--- config.mk ---
export PLATFORM = asap7
export DESIGN_NAME = shift_arbiter
export DESIGN_NICKNAME = d
export VERILOG_FILES = /design/src/rtl/shift_arbiter.sv
export SDC_FILE = /design/constraint.sdc
export NUM_CORES = 1
export LEC_CHECK = 0
export BUFFER_PORTS_ARGS = -buffer_cell BUFx2_ASAP7_75t_R
export CORE_ASPECT_RATIO = 0.7
export CORE_MARGIN = 1
export CORE_UTILIZATION = 40
export CORNER = TC
export DETAILED_ROUTE_END_ITERATION = 10
export GPL_TIMING_DRIVEN = 0
export PLACE_DENSITY_LB_ADDON = 0.15
export SYNTH_ARGS = -nofsm -noshare
export SYNTH_HDL_FRONTEND = slang
export SYNTH_SLANG_ARGS = --single-unit
--- constraint.sdc ---
# times in ps, capacitances in fF
create_clock -name clk -period 495 [get_ports clk]
set_input_delay 99 -clock clk [delete_from_list [all_inputs] [get_ports clk]]
set_output_delay 99 -clock clk [all_outputs]
set_load 0.5 [all_outputs]
--- src/rtl/shift_arbiter.sv ---
// Round-robin arbiter sharing one 16-bit shifter between two requesters; accept->resp_valid 2 cycles.
// Requests are blocked (ready low) from accept until the response handshake; the response is held until resp_ready.
module shift_arbiter (
    input  logic        clk,
    input  logic        rst,
    input  logic        req0_valid,
    output logic        req0_ready,
    input  logic [1:0]  req0_opcode,
    input  logic [15:0] req0_a,
    input  logic [3:0]  req0_amt,
    input  logic        req1_valid,
    output logic        req1_ready,
    input  logic [1:0]  req1_opcode,
    input  logic [15:0] req1_a,
    input  logic [3:0]  req1_amt,
    output logic        resp_valid,
    input  logic        resp_ready,
    output logic        resp_id,
    output logic [15:0] resp_data,
    output logic        busy
);

    typedef enum logic [1:0] {
        IDLE = 2'd0,
        EXEC = 2'd1,
        RESP = 2'd2
    } state_t;

    typedef struct packed {
        logic [1:0]  opcode;
        logic [15:0] a;
        logic [3:0]  amt;
    } op_t;

    localparam logic [1:0] OP_SLL  = 2'b00;
    localparam logic [1:0] OP_SRA  = 2'b01;
    localparam logic [1:0] OP_ROR  = 2'b10;

    state_t      state, state_nxt;
    op_t         op_q;
    logic        id_q;
    logic        last_grant;
    logic [15:0] resp_data_q;

    logic        grant_vld;
    logic        grant_id;
    logic        accept;
    op_t         op_sel;

    logic [15:0] shift_b;
    logic [15:0] shift_out;
    logic [31:0] rot_wide;

    // Contention goes to whoever was not served last; a lone requester always wins.
    always_comb begin
        grant_vld = req0_valid | req1_valid;
        if (req0_valid && req1_valid) begin
            grant_id = ~last_grant;
        end else begin
            grant_id = req1_valid;
        end
    end

    always_comb begin
        state_nxt  = state;
        req0_ready = 1'b0;
        req1_ready = 1'b0;
        accept     = 1'b0;
        case (state)
            IDLE: begin
                if (!rst && grant_vld) begin
                    req0_ready = ~grant_id;
                    req1_ready = grant_id;
                    accept     = 1'b1;
                    state_nxt  = EXEC;
                end
            end
            EXEC: begin
                state_nxt = RESP;
            end
            RESP: begin
                if (resp_ready) begin
                    state_nxt = IDLE;
                end
            end
            default: begin
                state_nxt = IDLE;
            end
        endcase
    end

    always_comb begin
        if (grant_id) begin
            op_sel = '{opcode: req1_opcode, a: req1_a, amt: req1_amt};
        end else begin
            op_sel = '{opcode: req0_opcode, a: req0_a, amt: req0_amt};
        end
    end

    // The single shared shifter, always fed from the latched operands.
    always_comb begin
        shift_b  = {12'd0, op_q.amt};
        rot_wide = {op_q.a, op_q.a} >> shift_b[3:0];
        case (op_q.opcode)
            OP_SLL:  shift_out = op_q.a << shift_b[3:0];
            OP_SRA:  shift_out = $unsigned($signed(op_q.a) >>> shift_b[3:0]);
            OP_ROR:  shift_out = rot_wide[15:0];
            default: shift_out = op_q.a;
        endcase
    end

    always_ff @(posedge clk) begin
        if (rst) begin
            state       <= IDLE;
            op_q        <= '0;
            id_q        <= 1'b0;
            last_grant  <= 1'b1;
            resp_data_q <= 16'h0000;
        end else begin
            state <= state_nxt;
            if (accept) begin
                op_q       <= op_sel;
                id_q       <= grant_id;
                last_grant <= grant_id;
            end
            if (state == EXEC) begin
                resp_data_q <= shift_out;
            end
        end
    end

    assign resp_valid = (state == RESP);
    assign resp_id    = id_q;
    assign resp_data  = resp_data_q;
    assign busy       = (state != IDLE);

endmodule
==> results.md <==
Outcome:
- The run finished with clean final reports.

CTS:
- After clock tree synthesis, the clock-pin slew on the worst setup and hold paths is 29 ps.
- In this run, post-CTS repair resized a total of 0 instances.
- The number of sinks handled by clock tree synthesis is 42.
- The H-tree generated during clock tree synthesis spans 2 levels.
- The latest clock arrival within the worst-skew pair is 58 ps.
- The cell sitting at the root of the clock tree is a BUFx4_ASAP7_75t_R.
- Buffers added to address setup during post-CTS repair amount to 0.
- For this design, the CTS-stage hold fixing added 0 buffers.
- The number of buffers between clock root and the deepest sink is 2.
- The clock tree from TritonCTS is built.
- The number of CTS-inserted buffers is 5.

Final layout:
- For this run, the share of the core covered by cells in the final layout is 0.4677.
- The sequential cells in the finished layout cover a total of 12.25 um2.
- The final net count is 654.
- The total area of multi-input combinational cells is between 40 and 50 um2.
- The ratio of cells with drive above 1 in the final layout is 0.5479.
- The final-layout fill cell count is 782.
- The repair_antennas step left the layout with diodes totalling 0.
- The layout overhead on the synthesized area is 14.04%.

Run:
- Across the run, the number of max-cap violations was 0.

Die:
- The area of the die is 203.0 um2.
- The total area inside the core boundary comes to 145.7 um2.
- The floorplan row count is 37.
- In this run the horizontal extent of the chip is 16.61 um.
- During I/O placement, the number of pins put on the boundary was 70.
- The height of the chip is 12.22 um.
- For this configuration, the core starts out at a cell density of 0.4101.

GRT:
- Global routing finished with a remaining overflow of 0.
- In the global route stage, overall resource usage came out at 0.1052.
- Entering global routing, the biggest net connects 14 pins.
- The via count of the first global-routing pass is approximately 5100.
- The first-pass GRT wire length is 2704 um.

Power:
- Of the total power, the share spent switching nets is 0.3733.
- The power dissipated by switching net loads is 172.2 uW.
- The sequential share of power is 0.283.
- The combinational share of power is 0.529.
- The largest voltage drop on the vdd net is about 0.0022 V.
- Power spread over the standard cell area amounts to about 6800 mW/mm2.
- In this run the static leakage power is 59.05 nW.
- The cell-internal power is 289.0 uW.
- The share of total power dissipated in the clock network is 0.188.

Yosys:
- For this run, the number of Yosys warnings is 1.
- Synthesis produced 530 cells.
- In the post-synthesis netlist, the cell with the most instances is OA211x2_ASAP7_75t_R.
- Ranked by instance count, the synthesized netlist is headed by 78 x OA211x2_ASAP7_75t_R, 52 x AND2x2_ASAP7_75t_R, 50 x AO21x1_ASAP7_75t_R.
- The number of distinct library cell variants in the gate-level netlist after synthesis is 29.
- The number of register bits inferred by synthesis is 42.
- The share of the synthesized area in the top cell type is 0.2050.
- The cell area after synthesis is 59.73 um2.
- The synthesized area divided by synthesized cell count is 0.1127 um2.
- The number of nets in the synthesized netlist is approximately 580.
- The largest total area in the synthesized netlist belongs to DFFHQNx1_ASAP7_75t_R.
- The post-synthesis async set-or-reset flop share is 0.
- For this run, the register share of the synthesized area comes to 0.2050.
- The most instantiated flip-flop cell in the synthesis netlist is DFFHQNx1_ASAP7_75t_R.
- By area the synthesized netlist is led by DFFHQNx1_ASAP7_75t_R 21%, OA211x2_ASAP7_75t_R 15%, OA21x2_ASAP7_75t_R 8.0%, AND2x2_ASAP7_75t_R 7.6%, AO21x1_ASAP7_75t_R 7.3%.

Drt:
- The total number of vias is 5657.
- The number of DRC violations after detailed-routing iteration 0 is around 180.
- The per-cell via count in the routed design is 8.319.
- Before antenna repair, the detailed router went through 4 iterations.
- In the routed design, unresolved DRC markers number 0.
- The number of nets with antenna violations after routing is 0.
- The total detailed-routing wirelength is between 1500 and 2000 um.
- The final routed wire length divided by cell count is 2.657 um.

Setup path:
- The sort of element at the end of the critical path is a primary output.
- The maximum net fanout on the critical path is 5.
- The arrival time reported for the critical path endpoint is 247 ps.
- The type of origin of the critical path is a flop.
- The critical setup path kind is reg -> out.
- The required time of the worst setup path is 396 ps.

Timing:
- The fmax is approximately 2900 MHz.
- For the finished layout, the period the worst path requires is 346.3 ps.
- The number of failing hold endpoints at the final stage was 0.
- Headroom to the max-slew limit came out at 0.7444.
- The share of the cycle needed by the critical path after routing is 0.6995.
- For the pin with the worst max-slew slack, the measured transition is 81.80 ps.
- The total count of max-transition violations in the final report is 0.
- Setup violations remaining at the end of the flow were counted as 0.
- Between clock sinks in the finished design, the worst skew comes to 3.174 ps.
- Setup repair after global routing left no endpoint under its margin.
- In the final timing run, aggregate negative setup slack is 0 ps.

Placed design:
- The global placer's final weighted congestion is around 0.66.
- The number of buffers added on ports is 68.
- The placed wire-length estimate is 1433 um.

Worst hold path:
- The path class of the tightest hold or removal check is reg -> reg.
layout by cell type (no fill, tap or decap), types with 10 or more instances in the layout:
cell / n
DFFHQNx1_ASAP7_75t_R: 42
OA211x2_ASAP7_75t_R: 78
AO22x1_ASAP7_75t_R: 13
AOI221x1_ASAP7_75t_R: 10
AO21x1_ASAP7_75t_R: 50
BUFx2_ASAP7_75t_R: 113
OR2x2_ASAP7_75t_R: 20
OR3x1_ASAP7_75t_R: 36
AND2x2_ASAP7_75t_R: 52
AND3x1_ASAP7_75t_R: 10
OA21x2_ASAP7_75t_R: 47
OAI21x1_ASAP7_75t_R: 10
INVx1_ASAP7_75t_R: 35
NAND2x1_ASAP7_75t_R: 33
path summary, 6_finish.rpt:
kind                       from            end  slack [ps]  cells after the start
hold / removal    resp_data[13]  resp_data[13]          61                      1
setup / recovery       state[1]     req0_ready         149                      4
setup reg to reg        op_q[1]  resp_data[14]         176                      8
hold reg to reg   resp_data[13]  resp_data[13]          61                      1
routing by layer:
layer	global-route usage	wire, um	up-vias
M2	0.2611	693	2956
M7	0	0	-
M4	0.05746	314	72
M1	-	-	2105
M5	0.02283	55	8
M3	0.1748	734	516
M6	0.002727	10	0
registers in the layout (all words and copies together) (netlist names):
name and flops:
last_grant 1, op_q 22, resp_data 16, resp_id 1, state 2
power groups by stage:
stage / clock network, mW / registers [mW] / logic (mW)
finish: 0.0868 / 0.131 / 0.244
global route: 0.0901 / 0.131 / 0.252
CTS: 0.0868 / 0.131 / 0.240
detailed placement: 0 / 0.135 / 0.239
global placement: 0 / 0.135 / 0.239
floorplan: 0 / 0.131 / 0.197
worst max-delay path, cell delays in order, from the launching register on:
cell	delay, ps
DFFHQNx1_ASAP7_75t_R	71
AND2x2_ASAP7_75t_R	31
OA21x2_ASAP7_75t_R	30
AND3x1_ASAP7_75t_R	33
BUFx2_ASAP7_75t_R	22
logic make-up after synthesis:
group | count (synthesis) | share of synthesized area
flops | 42 | 0.2050
compound gates | 236 | 0.4598
simple gates | 167 | 0.2468
buf+inv | 85 | 0.08836
through the flow:
| step | worst slack [ps] | hold slack, ps | power (mW) | area [um2] | cells |
|---|---|---|---|---|---|
| floorplan | 202.9 | 58.84 | 0.3285 | 59.73 | 530 |
| global route | 140.4 | 62.25 | 0.4734 | 68.12 | 680 |
| CTS | 149.0 | 61.96 | 0.4572 | 68.12 | 680 |
| finish | 148.7 | 61.20 | 0.4613 | 68.12 | 680 |
| global placement | 168.7 | 61.45 | 0.3744 | 66.85 | 672 |
| detailed placement | 167.5 | 61.29 | 0.3742 | 66.85 | 672 |
final cells by class:
| cell class | instances | share of cell area |
|---|---|---|
| Buffer | 49 | 0.05415 |
| Clock buffer | 8 | 0.01862 |
| Inverter | 36 | 0.02333 |
| Multi-Input combinational cell | 403 | 0.6196 |
| Sequential cell | 42 | 0.1798 |
| Tap cell | 74 | 0.03168 |
| Timing Repair Buffer | 68 | 0.07277 |
Power figures use the tool's default switching activity.
